This design was run with a modified .lib file in place of the original IHP SG13G2 PDK's. Gate delays, capacitances and power were changed (see the excerpt below), so these are not the results of the original IHP SG13G2. The PDK's .lef, .gds and wire RC files are unchanged.

`config.mk`:
```
export PLATFORM = ihp-sg13g2
export DESIGN_NAME = mem_arbiter
export DESIGN_NICKNAME = d
export VERILOG_FILES = /design/src/rtl/mem_arbiter.sv
export SDC_FILE = /design/constraint.sdc
export NUM_CORES = 1
export LEC_CHECK = 0
export BUFFER_PORTS_ARGS = -buffer_cell sg13g2_buf_1
export CAP_MARGIN = 10
export CORE_ASPECT_RATIO = 0.75
export CORE_MARGIN = 22
export CORE_UTILIZATION = 28
export DETAILED_ROUTE_END_ITERATION = 7
export GPL_ROUTABILITY_DRIVEN = 0
export GPL_TIMING_DRIVEN = 0
export LIB_FILES = /design/modified/sg13g2_stdcell_typ_1p20V_25C.lib
export PLACE_DENSITY = 0.91
export RECOVER_POWER = 50
export SETUP_SLACK_MARGIN = 0.1
export SYNTH_ARGS = -nofsm -noshare
export SYNTH_HDL_FRONTEND = slang
export SYNTH_SLANG_ARGS = --single-unit
```
`constraint.sdc`:
```
create_clock -name clock -period 0.8 [get_ports clock]
set_input_delay 0.16 -clock clock [delete_from_list [all_inputs] [get_ports clock]]
set_output_delay 0.16 -clock clock [all_outputs]
set_load 0.03 [all_outputs]
```
`src/rtl/mem_arbiter.sv`:
```
// rtl/mem_arbiter.sv - two-master (CPU/DMA) memory arbiter with DMA burst limit
module mem_arbiter #(
  parameter int unsigned DMA_MAX_BURST = 4
) (
  input  logic        clock,
  input  logic        reset,
  input  logic        cpu_access,
  input  logic [31:0] cpu_addr,
  input  logic [31:0] cpu_wdata,
  input  logic [3:0]  cpu_we,
  output logic [31:0] cpu_rdata,
  output logic        cpu_stall,
  input  logic        dma_req,
  input  logic [31:0] dma_addr,
  input  logic [31:0] dma_wdata,
  input  logic [3:0]  dma_we,
  output logic [31:0] dma_rdata,
  output logic        dma_ack,
  output logic [31:0] mem_addr,
  output logic [31:0] mem_wdata,
  output logic [3:0]  mem_we,
  input  logic [31:0] mem_rdata,
  input  logic        mem_stall,
  output logic [1:0]  owner
);

  // State encoding doubles as the owner code: 00 idle, 01 CPU, 10 DMA.
  typedef enum logic [1:0] {
    IDLE = 2'b00,
    CPU  = 2'b01,
    DMA  = 2'b10
  } state_t;

  localparam logic [3:0] MAX_BURST = 4'(DMA_MAX_BURST);

  state_t     state_q, state_d;
  logic [3:0] starve_cnt_q, starve_cnt_d;
  logic       cpu_starved;
  logic       done;

  // CPU has waited through the full DMA burst allowance and must win next.
  assign cpu_starved = cpu_access && (starve_cnt_q == MAX_BURST);
  assign done        = !mem_stall;

  // Next-state and starvation counter: one arbitration cycle in IDLE per access.
  always_comb begin
    state_d      = state_q;
    starve_cnt_d = starve_cnt_q;
    case (state_q)
      IDLE: begin
        if (dma_req && !cpu_starved) begin
          state_d = DMA;
          if (cpu_access) starve_cnt_d = starve_cnt_q + 4'd1;
        end else if (cpu_access) begin
          state_d = CPU;
        end
        // Counter only tracks DMA wins that actually kept a waiting CPU out.
        if (!cpu_access || state_d == CPU) starve_cnt_d = 4'd0;
      end
      CPU: if (done) state_d = IDLE;
      DMA: if (done) state_d = IDLE;
      default: state_d = IDLE;
    endcase
  end

  // State register; reset aborts any in-flight access without completing it.
  always_ff @(posedge clock) begin
    if (reset) begin
      state_q      <= IDLE;
      starve_cnt_q <= 4'd0;
    end else begin
      state_q      <= state_d;
      starve_cnt_q <= starve_cnt_d;
    end
  end

  // Bus mux: drive the granted requester's access, zeros while idle.
  always_comb begin
    mem_addr  = 32'd0;
    mem_wdata = 32'd0;
    mem_we    = 4'd0;
    case (state_q)
      CPU: begin
        mem_addr  = cpu_addr;
        mem_wdata = cpu_wdata;
        mem_we    = cpu_we;
      end
      DMA: begin
        mem_addr  = dma_addr;
        mem_wdata = dma_wdata;
        mem_we    = dma_we;
      end
      default: ;
    endcase
  end

  assign owner     = state_q;
  assign cpu_stall = cpu_access && !(state_q == CPU && done);
  assign dma_ack   = (state_q == DMA) && done;
  assign cpu_rdata = mem_rdata;
  assign dma_rdata = mem_rdata;

endmodule

```
`ihp-sg13g2_excerpts/config.mk`:
```
# Some lines of ihp-sg13g2/config.mk
# The design's config.mk overrides what is set with ?=.
export DONT_USE_CELLS += \
sg13g2_lgcp_1 \
sg13g2_sighold \
sg13g2_slgcp_1 \
sg13g2_dfrbp_2
export IO_PLACER_V ?= Metal2
export IO_PLACER_H ?= Metal3
export MIN_ROUTING_LAYER    ?= Metal2
export MAX_ROUTING_LAYER    ?= Metal5
```
`ihp-sg13g2_excerpts/tech.lef`:
```
# Some lines of ihp-sg13g2/lef/sg13g2_tech.lef
LAYER Metal2
  TYPE ROUTING ;
  DIRECTION VERTICAL ;
  PITCH 0.48 ;
  WIDTH 0.20 ;
END Metal2
LAYER Metal3
  TYPE ROUTING ;
  DIRECTION HORIZONTAL ;
  PITCH 0.42 ;
  WIDTH 0.20 ;
END Metal3
LAYER Metal4
  TYPE ROUTING ;
  DIRECTION VERTICAL ;
  PITCH 0.48 ;
  WIDTH 0.20 ;
END Metal4
LAYER Metal5
  TYPE ROUTING ;
  DIRECTION HORIZONTAL ;
  PITCH 0.42 ;
  WIDTH 0.20 ;
END Metal5
# Some lines of ihp-sg13g2/lef/sg13g2_stdcell.lef
SITE CoreSite
  CLASS CORE ;
  SIZE 0.48 BY 3.78 ;
END CoreSite
```
`ihp-sg13g2_excerpts/setRC.tcl`:
```
# Some lines of ihp-sg13g2/setRC.tcl
# Resistance in kohm and capacitance in pF, per um of wire. Final timing uses extracted values instead.
set_layer_rc -layer Metal2 -resistance 2.53519E-03 -capacitance 1.69121E-04
set_layer_rc -layer Metal3 -resistance 1.54329E-03 -capacitance 1.82832E-04
set_layer_rc -layer Metal4 -resistance 6.31424E-04 -capacitance 1.66454E-04
set_layer_rc -layer Metal5 -resistance 6.84051E-04 -capacitance 8.57431E-05
set_wire_rc -signal -resistance 2.07259E-03 -capacitance 1.73072E-04
set_wire_rc -clock -resistance 2.48603E-03 -capacitance 1.44812E-04
```
`ihp-sg13g2_excerpts/modified/cells.lib`:
```
/* modified .lib (not the original values) */
/* An excerpt, not the whole library; the values are the modified ones that the flow read. Cells:
   for some kinds of gate, the type with the most total area after synthesis of the first run. Some
   cells of the worst setup path after synthesis of the first run are included. Some of that path's
   arcs have their delay table, with only the index points near the path's slews and loads. Of an
   arc's conditions, only those that set its delay on the path are kept. Further tables are
   examples, with their first few index points only. Other cells, attributes and tables are omitted.
   */
/* /design/modified/sg13g2_stdcell_typ_1p20V_25C.lib (modified) */
library (sg13g2_stdcell_typ_1p20V_25C) {
  delay_model : table_lookup;
  capacitive_load_unit (1,pf);
  leakage_power_unit : "1pW";
  time_unit : "1ns";
  voltage_unit : "1V";
  nom_voltage : 1.2;
  power_lut_template (POWER_7x7ds1) {
    variable_1 : input_transition_time;
    variable_2 : total_output_net_capacitance;
  }
  lu_table_template (TIMING_DELAY_7x7ds1) {
    variable_1 : input_net_transition;
    variable_2 : total_output_net_capacitance;
  }
  cell (sg13g2_a22oi_1) {
    area : 10.8486;
    cell_leakage_power : 113.869;
    pin (Y) {
      direction : "output";
      function : "!((A1*A2)+(B1*B2))";
      timing () {
        related_pin : "B1";
        timing_sense : negative_unate;
        timing_type : combinational;
        when : "(A1 * !A2)";
        cell_fall (TIMING_DELAY_7x7ds1) {
          index_1 ("0.0186, 0.0966");
          index_2 ("0.001, 0.0234");
          values ( \
            "0.04479, 0.151076", \
            "0.0741842, 0.193544" \
          );
        }
      }
      internal_power () {
        related_pin : "B2";
        rise_power (POWER_7x7ds1) {
          index_1 ("0.0186, 0.0966");
          index_2 ("0.001, 0.0234");
          values ( \
            "0.00253527, 0.00277467", \
            "0.00227583, 0.00255314" \
          );
        }
      }
    }
    pin (A1) {
      direction : "input";
      capacitance : 0.00288636;
    }
    pin (A2) {
      direction : "input";
      capacitance : 0.00287899;
    }
    pin (B1) {
      direction : "input";
      capacitance : 0.00282522;
    }
    pin (B2) {
      direction : "input";
      capacitance : 0.00280431;
    }
  }
  cell (sg13g2_and2_2) {
    area : 10.8864;
    cell_leakage_power : 193.494;
    pin (X) {
      direction : "output";
      function : "(A*B)";
      timing () {
        related_pin : "A";
        timing_sense : positive_unate;
        timing_type : combinational;
        cell_rise (TIMING_DELAY_7x7ds1) {
          index_1 ("0.0186, 0.0966, 0.174");
          index_2 ("0.001, 0.0468, 0.078");
          values ( \
            "0.0960344, 0.187091, 0.238582", \
            "0.138577, 0.230619, 0.282108", \
            "0.169026, 0.263296, 0.314914" \
          );
        }
      }
    }
    pin (A) {
      direction : "input";
      capacitance : 0.00210707;
    }
    pin (B) {
      direction : "input";
      capacitance : 0.00211917;
    }
  }
  cell (sg13g2_buf_1) {
    area : 7.2576;
    cell_leakage_power : 78.3251;
    pin (X) {
      direction : "output";
      function : "A";
      internal_power () {
        related_pin : "A";
        rise_power (POWER_7x7ds1) {
          index_1 ("0.0186, 0.0966");
          index_2 ("0.001, 0.0234");
          values ( \
            "0.00342865, 0.00367465", \
            "0.00326583, 0.00346747" \
          );
        }
      }
    }
    pin (A) {
      direction : "input";
      capacitance : 0.00196915;
    }
  }
  cell (sg13g2_buf_2) {
    area : 9.072;
    pin (X) {
      direction : "output";
      function : "A";
      timing () {
        related_pin : "A";
        timing_sense : positive_unate;
        timing_type : combinational;
        cell_rise (TIMING_DELAY_7x7ds1) {
          index_1 ("0.0186, 0.0966");
          index_2 ("0.001, 0.0468");
          values ( \
            "0.035323, 0.0795073", \
            "0.0589103, 0.103775" \
          );
        }
      }
    }
    pin (A) {
      direction : "input";
      capacitance : 0.00227876;
    }
  }
  cell (sg13g2_buf_8) {
    area : 23.5872;
    pin (X) {
      direction : "output";
      function : "A";
      timing () {
        related_pin : "A";
        timing_sense : positive_unate;
        timing_type : combinational;
        cell_rise (TIMING_DELAY_7x7ds1) {
          index_1 ("0.0186, 0.0966");
          index_2 ("0.001, 0.1872");
          values ( \
            "0.0351984, 0.0810879", \
            "0.0590175, 0.105648" \
          );
        }
      }
    }
    pin (A) {
      direction : "input";
      capacitance : 0.00745223;
    }
  }
  cell (sg13g2_dfrbpq_1) {
    area : 48.9888;
    cell_leakage_power : 357.361;
    pin (Q) {
      direction : "output";
      function : "IQ";
      timing () {
        related_pin : "CLK";
        timing_sense : non_unate;
        timing_type : rising_edge;
        cell_rise (TIMING_DELAY_7x7ds1) {
          index_1 ("0.0186, 0.0966");
          index_2 ("0.039, 0.0648");
          values ( \
            "0.209249, 0.266026", \
            "0.239476, 0.29597" \
          );
        }
      }
    }
    pin (CLK) {
      direction : "input";
      capacitance : 0.00282507;
    }
    pin (D) {
      direction : "input";
      capacitance : 0.00144801;
    }
    pin (RESET_B) {
      direction : "input";
      capacitance : 0.00518839;
    }
    ff (IQ,IQN) {
      clear : "RESET_B'";
      clocked_on : "CLK";
      next_state : "D";
    }
  }
  cell (sg13g2_inv_1) {
    area : 5.4432;
    cell_leakage_power : 42.8422;
    pin (Y) {
      direction : "output";
      function : "!(A)";
      timing () {
        related_pin : "A";
        timing_sense : negative_unate;
        timing_type : combinational;
        cell_rise (TIMING_DELAY_7x7ds1) {
          index_1 ("0.0186, 0.0966");
          index_2 ("0.0234, 0.039");
          values ( \
            "0.0984804, 0.148639", \
            "0.14776, 0.199917" \
          );
        }
      }
      internal_power () {
        related_pin : "A";
        rise_power (POWER_7x7ds1) {
          index_1 ("0.0186, 0.0966");
          index_2 ("0.001, 0.0234");
          values ( \
            "0.00138172, 0.0017768", \
            "0.00138131, 0.00155687" \
          );
        }
      }
    }
    pin (A) {
      direction : "input";
      capacitance : 0.00223661;
    }
  }
  cell (sg13g2_nand2b_1) {
    area : 9.072;
    cell_leakage_power : 77.1708;
    pin (Y) {
      direction : "output";
      function : "!(!A_N*B)";
      timing () {
        related_pin : "A_N";
        timing_sense : positive_unate;
        timing_type : combinational;
        cell_rise (TIMING_DELAY_7x7ds1) {
          index_1 ("0.0186, 0.0966");
          index_2 ("0.001, 0.0234");
          values ( \
            "0.0343793, 0.0775916", \
            "0.0563911, 0.0999801" \
          );
        }
      }
    }
    pin (A_N) {
      direction : "input";
      capacitance : 0.0019507;
    }
    pin (B) {
      direction : "input";
      capacitance : 0.00263207;
    }
  }
  cell (sg13g2_nor2b_1) {
    area : 9.072;
    cell_leakage_power : 114.627;
    pin (Y) {
      direction : "output";
      function : "!(A+!B_N)";
      timing () {
        related_pin : "B_N";
        timing_sense : positive_unate;
        timing_type : combinational;
        cell_rise (TIMING_DELAY_7x7ds1) {
          index_1 ("0.0966, 0.174, 0.3294");
          index_2 ("0.001, 0.0234, 0.039");
          values ( \
            "0.0864518, 0.194328, 0.268186", \
            "0.104131, 0.212155, 0.285986", \
            "0.129281, 0.237958, 0.311962" \
          );
        }
      }
    }
    pin (A) {
      direction : "input";
      capacitance : 0.00207567;
    }
    pin (B_N) {
      direction : "input";
      capacitance : 0.00160881;
    }
  }
  cell (sg13g2_o21ai_1) {
    area : 9.072;
    cell_leakage_power : 125.374;
    pin (Y) {
      direction : "output";
      function : "!((A1+A2)*B1)";
      timing () {
        related_pin : "A1";
        timing_sense : negative_unate;
        timing_type : combinational;
        cell_rise (TIMING_DELAY_7x7ds1) {
          index_1 ("0.0186, 0.0966");
          index_2 ("0.001, 0.0234, 0.039");
          values ( \
            "0.0574837, 0.192319, 0.284646", \
            "0.0819995, 0.220188, 0.312758" \
          );
        }
      }
    }
    pin (A1) {
      direction : "input";
      capacitance : 0.00350641;
    }
    pin (A2) {
      direction : "input";
      capacitance : 0.00347422;
    }
    pin (B1) {
      direction : "input";
      capacitance : 0.00333802;
    }
  }
  cell (sg13g2_or2_1) {
    area : 9.072;
    cell_leakage_power : 101.108;
    pin (X) {
      direction : "output";
      function : "(A+B)";
      timing () {
        related_pin : "A";
        timing_sense : positive_unate;
        timing_type : combinational;
        cell_rise (TIMING_DELAY_7x7ds1) {
          index_1 ("0.0186, 0.0966");
          index_2 ("0.001, 0.0234");
          values ( \
            "0.0377657, 0.0819685", \
            "0.0626654, 0.107219" \
          );
        }
      }
    }
    pin (A) {
      direction : "input";
      capacitance : 0.00172812;
    }
    pin (B) {
      direction : "input";
      capacitance : 0.00160798;
    }
  }
  cell (sg13g2_tiehi) {
    area : 7.2576;
    cell_leakage_power : 59.2274;
    pin (L_HI) {
      direction : "output";
      function : "1";
    }
  }
}
```
# results with the modified .lib
== The excerpt's cells in the synthesized netlist of the first run ==
{| class="wikitable"
|+ Cells by type
! cell type !! count !! area of all instances (µm²)
|-
| a22oi_1 || 71 || 770.3
|-
| buf_1 || 64 || 464.5
|-
| inv_1 || 69 || 375.6
|-
| dfrbpq_1 || 6 || 293.9
|-
| buf_2 || 13 || 117.9
|-
| buf_8 || 4 || 94.3
|-
| nor2b_1 || 5 || 45.4
|-
| o21ai_1 || 4 || 36.3
|-
| nand2b_1 || 3 || 27.2
|-
| and2_2 || 1 || 10.9
|-
| or2_1 || 1 || 9.1
|-
| tiehi || 1 || 7.3
|-
| types not in the excerpt (12) || 19 || 185.1
|-
| all cells || 261 || 2437.7
|}

== Cell delays on the worst setup path before layout of the first run ==
No wires, ideal clock.

* Path type: register to output
* Launch clock arrival: 0.0000 ns

{| class="wikitable"
|+ Arc by arc
! cell type !! arc !! edge in and out !! input transition (ns) !! fanout !! load (pF) !! cell delay (ns)
|-
| dfrbpq_1 || CLK->Q || rise->rise || 0.0000 || 9 || 0.0480 || 0.2220
|-
| nor2b_1 || B_N->Y || rise->rise || 0.1594 || 1 || 0.0023 || 0.1072
|-
| buf_2 || A->X || rise->rise || 0.0461 || 6 || 0.0192 || 0.0613
|-
| buf_8 || A->X || rise->rise || 0.0322 || 10 || 0.0339 || 0.0475
|-
| buf_8 || A->X || rise->rise || 0.0194 || 10 || 0.0295 || 0.0425
|-
| a22oi_1 || B1->Y || rise->fall || 0.0178 || 1 || 0.0022 || 0.0501
|-
| inv_1 || A->Y || fall->rise || 0.0483 || 1 || 0.0300 || 0.1388
|}

* Arrival time: 0.6693 ns
* Required time: 0.6400 ns
* Path slack: -0.0293 ns

# results with the modified .lib
==> results of run 1 <==
==> power by group through the flow <==
stage | sequential (mW) | clock, mW | combinational, mW
6_report | 0.326 | 0.164 | 1.64
5_1_grt | 0.327 | 0.182 | 1.72
4_1_cts | 0.325 | 0.169 | 1.46
3_5_place_dp | 0.330 | 0 | 1.12
3_3_place_gp | 0.331 | 0 | 1.08
2_1_floorplan | 0.336 | 0 | 0.732
==> flip-flops by register name, summed over array words and instances (netlist names) <==
| name | flops |
|---|---|
| starve_cnt_q | 4 |
| owner | 2 |
==> stage by stage <==
stage                     instances  cell area [µm²]  power, mW  setup TNS [ns]  hold slack [ns]
after global placement          542             4634      1.410        -0.01755           0.2229
final                           591             6811      2.132          -7.620           0.2161
after global routing            591             6811      2.233          -9.868           0.2238
after CTS                       581             6312      1.952          -6.357           0.2026
after floorplan                 266             2631      1.067               0           0.2042
after detailed placement        557             4743      1.455          -10.24           0.2327
==> final cells by class <==
class                      instances  area, µm²  share of cell area (%)
tie                                6      43.55                  0.6393
sequential                         6      297.6                   4.369
inverter                          69      499.0                   7.326
buffer                            81       1025                   15.05
timing repair buffer             321       3778                   55.46
multi-input combinational        104       1118                   16.41
clock buffer                       4      50.80                  0.7459
==> cells by family (layout without fill, tap and decap cells) <==
kind of cell    after synthesis  in the layout  share of synthesized area (%)
other cells                   1              6                         0.2977
simple gates                 25             25                          9.676
buf+inv                     150            475                          43.17
flops                         6              6                          12.06
compound gates               79             79                          34.80
==> critical path, stage by stage, from the launching register on <==
cell and delay, ns:
dfrbpq_2 0.15, buf_8 0.05, nor2b_2 0.07, buf_8 0.05
buf_2 0.05, buf_8 0.04, buf_8 0.05, a22oi_1 0.14
inv_2 0.08, buf_8 0.06
==> metal layers <==
| metal | vias up | GRT usage [%] | share of wire [%] |
|---|---|---|---|
| Metal5 | - | 0 | 0 |
| Metal4 | 0 | 1.588 | 9.4 |
| Metal3 | 252 | 17.37 | 36 |
| Metal2 | 1544 | 37.41 | 54 |
| Metal1 | 1463 | - | - |
==> timing repair <==
item / in CTS / in global routing
setup endpoints to repair: 70 / 74
resized for setup: 238 / 40
pin swaps: 69 / 26
hold endpoints to repair: 0 / 0
setup buffers: 20 / 10
==> worst max-delay path by stage <==
| stage | start | to |
|---|---|---|
| floorplan | owner[0]$_SDFFE_PP0P_ | mem_addr[22] |
| global placement | owner[0]$_SDFFE_PP0P_ | mem_addr[15] |
| detailed placement | owner[0]$_SDFFE_PP0P_ | mem_addr[29] |
| CTS | owner[0]$_SDFFE_PP0P_ | mem_addr[29] |
| global route | owner[0]$_SDFFE_PP0P_ | mem_wdata[4] |
| finish | owner[0]$_SDFFE_PP0P_ | mem_wdata[4] |
==> synth_stat cells, drive strengths merged <==
library cell	instances
buf	81
a22oi	71
inv	69
dfrbpq	6
nor2b	5
a21oi	4
nor2	4
nor3	4
o21ai	4
nand2b	3
and2	2
nand2	2
nand3	1
nand3b	1
nand4	1
nor4	1
or2	1
tiehi	1
==> results.tsv, run 1 <==
stage	metric	value	unit
power	sw frac	49.66	%
timing	max-fanout violation count	0	
die	Std-Cell Rows	21	
power	combinational power share	77.0	%
worst_setup_path	FF-to-FF End	starve_cnt_q[3]$_SDFFE_PP0P_	
global_routing	first-pass GRT wire length	27110	µm
timing	worst setup margin	-0.1804	ns
route	initial detailed-routing violation count	237	
worst_setup_path	crit-path max FO	8	
clock_tree	clk sinks	6	
final_layout	share of cells above drive strength 1	34.52	%
global_routing	vias in the first global route	2891	
clock_tree	# H-tree levels	1	
min_path	Hold Path Sink	owner[1]$_SDFFE_PP0P_	
place	pre-CTS WS	-0.2898	ns
timing	final hold vios	0	
min_path	Worst Hold Class	input port to flop	
global_routing	largest net degree at the start of global routing	9	
die	Die H	124.9	µm
route	routed vias	3259	
power	Max IR drop VDD	3722	µV
worst_setup_path	Critical Path RT	0.64	ns
route	Metal2 wire length	11230	µm
power	Sequential Power Share	15.3	%
synth	syn_area_per_cell	9.350	µm²
clock_tree	Max Buffers Root-to-Sink	2	
final_layout	most common cell after layout, fill and taps aside	buf_1	
route	DR WL/cell	35.02	µm
synth	post-synthesis sequential area ratio	12.06	%
timing	Tcrit/Tclk final	122.5	%
clock_tree	clock latency on the worst-skew pair	0.10	ns
clock_tree	cts hold-fix bufs	0	
power	Leakage	168.9	nW
synth	YS warnings	1	
route	DRC viols	0	
die	core area	0.008535	mm²
min_path	hold path startpoint	reset	
worst_setup_path	Crit Reg-Reg Startpoint	owner[0]$_SDFFE_PP0P_	
clock_tree	clk root buf	buf_4	
worst_setup_path	register-to-register setup slack	0.01	ns
die	tap cells	0	
job	Max-cap violations	0	
timing	Setup Viol. Count Final	70	
worst_setup_path	Reg2Reg Depth	9	
final_layout	Layout Nets	765	
power	pwr dens	313.0	mW/mm²
synth	dominant cells by area after synthesis	a22oi_1, buf_1, inv_1, dfrbpq_1, buf_2	
route	Vias/cell	5.514	
timing	RSZ-0062 raised after global routing	yes	
final_layout	Fill cells	349	
place	Final HPWL DP	15320	µm
route	drt first pass iters	5	
synth	synthesized flop and latch total	6	
die	die footprint	0.01895	mm²
timing	Worst Skew	0.001631	ns
route	Routed Metal3 length	7532	µm
clock_tree	CTS tree	done	
synth	chip area in the Yosys report	0.002438	mm²
route	WL Metal4	1936	µm
timing	Max-slew headroom	93.37	%
final_layout	most frequent cells in the layout	buf_1, a22oi_1, inv_2	
worst_setup_path	startpoint types	flop	
power	clock share of power	7.7	%
worst_setup_path	Worst setup EP type	output port	
final_layout	Post-Route Utilization	79.80	%
synth	area leader, netlist	a22oi_1	
synth	synth unique cells	24	
place	IO Port Bufs	276	
status	status	complete, but fails checks	
global_routing	Total Routing Usage GR	13.35	%
die	starting density of the core	28.59	%
timing	Tightest Pin Transition	0.1662	ns
die	die width	151.8	µm
route	ANT nets after route	0	
global_routing	total grt overflow	0	
clock_tree	Clk pin slew, worst setup/hold paths	0.02	ns
timing	Tmin final	0.9804	ns
power	Internal	1.073	mW
timing	fmax	1.020	GHz
final_layout	Syn-to-layout area delta	179.1	%
synth	Cells after Synth	261	
worst_setup_path	WP data arrival	0.82	ns
timing	final slew viol count	0	
clock_tree	CTS Buf Count	3	
global_routing	initial antenna violation count	0	
worst_setup_path	WS Path Type	flop to output port	
status	violated checks	setup timing	
route	total wire length	20700	µm
synth	Yosys top cell area share	31.60	%
min_path	hold path depth	2	
power	switching power	1.059	mW
die	total I/O pin count	309	
final_layout	Antenna Diode Count	0	
synth	Syn Std Cell Area	0.002440	mm²
No activity file was read; power rests on OpenSTA's default activity.
==> inputs of run 2 (changes only) <==
Settings changed: TNS_END_PERCENT set to 10.
# results with the modified .lib
==> results.tsv, run 2 (synthesis results as in run 1) <==
stage	metric	value	unit
status	status	complete, but fails checks	
status	violated checks	setup timing	
global_routing	first-pass GRT wire length	24950	µm
place	IO Port Bufs	276	
route	routed vias	3153	
final_layout	share of cells above drive strength 1	32.13	%
clock_tree	Max Buffers Root-to-Sink	2	
worst_setup_path	Critical Path RT	0.64	ns
route	DRC viols	0	
clock_tree	Clk pin slew, worst setup/hold paths	0.02	ns
final_layout	Multi-input gate area	0.001112	mm²
clock_tree	CTS Buf Count	3	
worst_setup_path	FF-to-FF End	starve_cnt_q[3]$_SDFFE_PP0P_	
global_routing	total grt overflow	0	
clock_tree	clock latency on the worst-skew pair	0.09	ns
route	Routed Metal3 length	7567	µm
die	core area	0.008535	mm²
timing	max-fanout violation count	0	
final_layout	max reg flops	4	
timing	final slew viol count	0	
power	Internal	980.1	µW
timing	Tcrit/Tclk final	126.6	%
power	pwr dens	320.2	mW/mm²
die	total I/O pin count	309	
min_path	hold path startpoint	reset	
job	Max-cap violations	0	
worst_setup_path	startpoint types	flop	
route	drt first pass iters	4	
timing	RSZ-0062 raised after global routing	yes	
final_layout	Fill cells	400	
die	starting density of the core	28.59	%
route	Vias/cell	5.418	
worst_setup_path	Worst setup EP type	output port	
route	DR WL/cell	34.69	µm
timing	Tmin final	1.012	ns
timing	final hold vios	0	
min_path	Hold Path Sink	starve_cnt_q[1]$_SDFFE_PP0P_	
final_layout	FF/Latch Area	299.4	µm²
worst_setup_path	Reg2Reg Depth	7	
global_routing	vias in the first global route	2762	
worst_setup_path	Crit Reg-Reg Startpoint	owner[0]$_SDFFE_PP0P_	
die	Std-Cell Rows	21	
worst_setup_path	register-to-register setup slack	0.12	ns
final_layout	most frequent cells in the layout	buf_1, a22oi_1, inv_2	
power	Max IR drop VDD	11360	µV
final_layout	Final Instance Count excl. Fillers	582	
timing	Tightest Pin Transition	0.1734	ns
min_path	hold path depth	2	
place	Final HPWL DP	15050	µm
power	Sequential Power Share	16.2	%
global_routing	initial antenna violation count	0	
timing	Setup Viol. Count Final	70	
global_routing	largest net degree at the start of global routing	9	
power	Leakage	187.0	nW
final_layout	Antenna Diode Count	0	
die	Die H	124.9	µm
power	switching power	1.035	mW
worst_setup_path	crit-path max FO	6	
route	total wire length	20190	µm
clock_tree	CTS tree	done	
worst_setup_path	WS Path Type	flop to output port	
clock_tree	# H-tree levels	1	
route	WL Metal4	1433	µm
power	combinational power share	75.8	%
power	sw frac	51.36	%
die	tap cells	0	
route	Metal2 wire length	11180	µm
final_layout	Biggest register	starve_cnt_q	
power	Pwr Total	2.015	mW
final_layout	Syn-to-layout area delta	157.9	%
clock_tree	clk root buf	buf_4	
place	placed insts	557	
timing	Max-slew headroom	93.08	%
clock_tree	clk sinks	6	
route	ANT nets after route	0	
global_routing	Total Routing Usage GR	12.30	%
timing	worst setup margin	-0.2125	ns
timing	Worst Skew	0.0003331	ns
die	die footprint	0.01895	mm²
min_path	Worst Hold Class	input port to flop	
worst_setup_path	WP data arrival	0.85	ns
die	die width	151.8	µm
timing	fmax	0.9877	GHz
final_layout	Layout Nets	756	
power	clock share of power	8.0	%
final_layout	most common cell after layout, fill and taps aside	buf_1	
route	initial detailed-routing violation count	276	
[run 2: changes by cell type in the layout (fill, tap and decap cells not counted), moves of 2 or more]
| cell | previous run | this run |
|---|---|---|
| buf_4 | 44 | 58 |
| buf_2 | 8 | 10 |
| buf_16 | 19 | 13 |
| inv_1 | 1 | 9 |
| inv_2 | 68 | 60 |
| buf_8 | 52 | 33 |
[run 2: critical path: stages (launching register included)]
cell and delay, ns:
dfrbpq_2 0.14, buf_8 0.04, nor2b_2 0.06, buf_8 0.05, buf_8 0.04, buf_16 0.04, buf_16 0.04, buf_1 0.05
a22oi_1 0.15, inv_2 0.06, buf_4 0.06
[run 2: through the flow]
step / cell area, µm² / utilization (%) / hold slack (ns) / setup slack [ns] / setup TNS (ns)
floorplan: 2615 / - / 0.2042 / 0.06825 / 0
finish: 6294 / 73.75 / 0.2203 / -0.2125 / -7.454
CTS: 5659 / 66.31 / 0.2018 / -0.1516 / -6.235
global route: 6294 / 73.75 / 0.2315 / -0.2178 / -9.820
detailed placement: 4727 / 55.38 / 0.2233 / -0.2917 / -9.557
global placement: 4618 / 54.10 / 0.2240 / -0.002850 / -0.002850
[run 2: area by class of cell]
| class | count | area share, % |
|---|---|---|
| buffer | 81 | 14.33 |
| multi-input combinational | 104 | 17.67 |
| sequential | 6 | 4.756 |
| inverter | 69 | 7.697 |
| clock buffer | 4 | 0.8071 |
| timing repair buffer | 312 | 54.05 |
| tie | 6 | 0.6918 |
[run 2: worst max path at each step]
stage,from,end,slack [ns],depth (start not counted)
detailed placement,owner[0]$_SDFFE_PP0P_,mem_addr[24],-0.29,10
CTS,owner[0]$_SDFFE_PP0P_,mem_addr[21],-0.15,10
floorplan,owner[0]$_SDFFE_PP0P_,mem_addr[22],0.07,6
global placement,owner[1]$_SDFFE_PP0P_,mem_addr[17],-0.003,6
global route,owner[0]$_SDFFE_PP0P_,mem_addr[26],-0.22,10
finish,owner[0]$_SDFFE_PP0P_,mem_wdata[9],-0.21,10
[run 2: power groups by stage]
| stage | combinational [mW] | clock, mW | sequential, mW |
|---|---|---|---|
| after floorplan | 0.730 | 0 | 0.336 |
| after global placement | 1.08 | 0 | 0.331 |
| after detailed placement | 1.13 | 0 | 0.329 |
| after CTS | 1.33 | 0.167 | 0.326 |
| after global routing | 1.61 | 0.175 | 0.327 |
| final | 1.53 | 0.161 | 0.326 |
[run 2: repair_timing]
action                                  4_1_cts  5_1_grt
endpoints found under the setup margin       71       73
hold buffers                                  0        0
resized for setup                           189       52
pin swaps                                    59       35
setup buffers                                 8       13
[run 2: routing by layer]
layer   part of all wire, %  up-vias  track usage [%]
Metal5                0.059        -                0
Metal4                  7.1        3           0.1466
Metal3                   37      226            16.39
Metal2                   55     1483            35.23
Metal1                    -     1441                -
==> inputs of run 3 (changes only) <==
Settings changed: ABC_AREA set to 1, CORE_UTILIZATION 28 to 31, PLACE_DENSITY 0.91 to 0.92.
# results with the modified .lib
==> results.tsv, run 3 <==
stage	metric	value	unit
status	violated checks	setup timing	
worst_setup_path	Worst path top cell family by delay	buffers and inverters	
global_routing	initial antenna violation count	0	
timing	Worst Skew	0.0005489	ns
status	status	complete, but fails checks	
route	DRC viols	0	
timing	final slew viol count	0	
timing	worst setup margin	-0.1743	ns
power	clock share of power	8.9	%
route	total wire length	18060	µm
synth	synth unique cells	19	
timing	Max-slew headroom	94.88	%
timing	max-fanout violation count	0	
power	sw frac	53.96	%
die	Die H	127.0	µm
final_layout	Layout Nets	851	
final_layout	Antenna Diode Count	0	
worst_setup_path	CP Buf/Inv Count	13	
worst_setup_path	Crit Reg-Reg Startpoint	owner[0]$_SDFFE_PP0P_	
worst_setup_path	Crit path largest cell delay	0.15	ns
min_path	hold path startpoint	mem_stall	
route	routed vias	3143	
place	IO Port Bufs	276	
clock_tree	clock latency on the worst-skew pair	0.10	ns
clock_tree	clk root buf	buf_4	
die	die width	154.6	µm
synth	synthesized flop and latch total	6	
worst_setup_path	crit-path max FO	3	
power	switching power	981.2	µW
min_path	Worst Hold Class	input port to flop	
clock_tree	CTS tree	done	
synth	syn_area_per_cell	8.222	µm²
final_layout	share of cells above drive strength 1	23.78	%
power	Sequential Power Share	18.2	%
final_layout	max reg flops	4	
timing	Tightest Pin Transition	0.1285	ns
synth	Cells after Synth	346	
clock_tree	# H-tree levels	1	
synth	post-synthesis sequential area ratio	10.33	%
route	WL Metal4	601	µm
global_routing	total grt overflow	0	
final_layout	Biggest register	starve_cnt_q	
timing	Setup Viol. Count Final	73	
worst_setup_path	WS Path Type	flop to flop	
synth	area leader, netlist	nand2_1	
power	Leakage	192.7	nW
synth	YS warnings	1	
worst_setup_path	WP depth	18	
clock_tree	Max Buffers Root-to-Sink	2	
die	tap cells	0	
die	total I/O pin count	309	
clock_tree	CTS Buf Count	3	
worst_setup_path	WP data arrival	0.98	ns
worst_setup_path	Worst setup EP type	flop	
route	initial detailed-routing violation count	180	
clock_tree	cts hold-fix bufs	0	
worst_setup_path	startpoint types	flop	
die	die footprint	0.01963	mm²
die	core area	0.008764	mm²
job	Max-cap violations	0	
place	Final HPWL DP	15440	µm
timing	final hold vios	0	
final_layout	post-route cell area	0.006127	mm²
worst_setup_path	worst-path cell chain	inv_4, buf_1, buf_1, buf_1, buf_1, buf_1, buf_1, buf_1, buf_1, buf_2, buf_1, buf_1, nand2_2, nor2_2, nor2_1, nor2_2, nand2_1, inv_1	
worst_setup_path	CP most frequent cell	buf_1	
route	Metal2 wire length	10430	µm
min_path	hold path depth	5	
place	placed inst area	0.005022	mm²
power	Max IR drop VDD	5451	µV
route	drt first pass iters	4	
synth	most numerous cell in the Yosys netlist	nand2_1	
clock_tree	clk sinks	6	
global_routing	first-pass GRT wire length	23770	µm
synth	Post-synth top cells	nand2_1, inv_1, buf_1, o21ai_1, nor2_1	
timing	Tcrit/Tclk final	121.8	%
global_routing	largest net degree at the start of global routing	9	
final_layout	most common cell after layout, fill and taps aside	buf_1	
final_layout	Syn-to-layout area delta	115.4	%
synth	Syn Std Cell Area	0.002845	mm²
route	DR WL/cell	26.67	µm
die	starting density of the core	32.46	%
worst_setup_path	Critical Path RT	0.81	ns
clock_tree	Clk pin slew, worst setup/hold paths	0.02	ns
timing	fmax	1.026	GHz
final_layout	most frequent cells in the layout	buf_1, inv_1, buf_2	
power	Internal	837.0	µW
route	Routed Metal3 length	7026	µm
synth	dominant cells by area after synthesis	nand2_1, o21ai_1, buf_1, inv_1, dfrbpq_1	
synth	Yosys top cell area share	21.94	%
global_routing	vias in the first global route	2888	
die	Std-Cell Rows	21	
worst_setup_path	Reg2Reg Depth	18	
global_routing	Total Routing Usage GR	11.17	%
worst_setup_path	start point of the critical path	owner[0]$_SDFFE_PP0P_	
power	combinational power share	72.9	%
worst_setup_path	slowest library cell on the worst path	dfrbpq_2	
route	ANT nets after route	0	
timing	Tmin final	0.9743	ns
power	pwr dens	296.8	mW/mm²
route	Vias/cell	4.643	
synth	Synth Flop Type	dfrbpq_1	
final_layout	Post-Route Utilization	69.92	%
timing	RSZ-0062 raised after global routing	yes	
## run 3: per-layer routing
metal,track usage [%],vias to the layer above,share of wire (%)
Metal1,-,1621,-
Metal2,30.84,1408,58
Metal3,15.87,114,39
Metal4,0,0,3.3
Metal5,0,-,0
## run 3: path summary, 6_finish.rpt
check,endpoint,slack (ns)
worst max-delay path,starve_cnt_q[2]$_SDFFE_PP0P_,-0.17
worst min-delay path,owner[0]$_SDFFE_PP0P_,0.25
worst max register to register,starve_cnt_q[2]$_SDFFE_PP0P_,-0.17
worst min register to register,starve_cnt_q[0]$_SDFFE_PP0P_,0.27
## run 3: worst min-delay path: cells and delay by family
kind                   cells  cell delay, ns
and+or+nand+nor            3            0.08
buffers and inverters      2            0.07
## run 3: final cells by class
| type | instances | area [µm²] |
|---|---|---|
| Sequential cell | 6 | 297.6 |
| Tie cell | 6 | 43.55 |
| Inverter | 82 | 473.6 |
| Clock buffer | 4 | 50.80 |
| Fill cell | 465 | 2636 |
| Multi-Input combinational cell | 178 | 1617 |
| Timing Repair Buffer | 322 | 2863 |
| Buffer | 79 | 782.0 |
## run 3: cells by family after synthesis
group | count (synthesis) | synth area share [%]
buffers and inverters | 161 | 38.39
AND/OR/NAND/NOR | 109 | 29.02
AO/OA/AOI/OAI | 69 | 22.00
flip-flops | 6 | 10.33
other | 1 | 0.2551
## run 3: power groups by stage
stage | clock, mW | sequential (mW) | combinational (mW)
3_3_place_gp | 0 | 0.329 | 1.04
4_1_cts | 0.169 | 0.330 | 1.23
5_1_grt | 0.190 | 0.332 | 1.42
2_1_floorplan | 0 | 0.334 | 0.696
6_report | 0.162 | 0.331 | 1.33
3_5_place_dp | 0 | 0.330 | 1.08
## run 3: metrics by stage
step	TNS, ns	cells	power, mW	hold slack [ns]	worst slack [ns]
2_1_floorplan	-0.1804	351	1.030	0.2507	-0.01269
3_3_place_gp	0	627	1.365	0.2617	0.001888
3_5_place_dp	-4.976	641	1.415	0.2650	-0.2236
4_1_cts	-3.772	673	1.729	0.2369	-0.1237
5_1_grt	-9.736	677	1.947	0.2622	-0.2394
6_report	-6.261	677	1.818	0.2474	-0.1743
## run 3: repair_timing
action / in CTS / in global routing
setup buffers: 28 / 4
gates resized for setup: 135 / 54
setup endpoints to repair: 68 / 74
pin swaps: 6 / 7
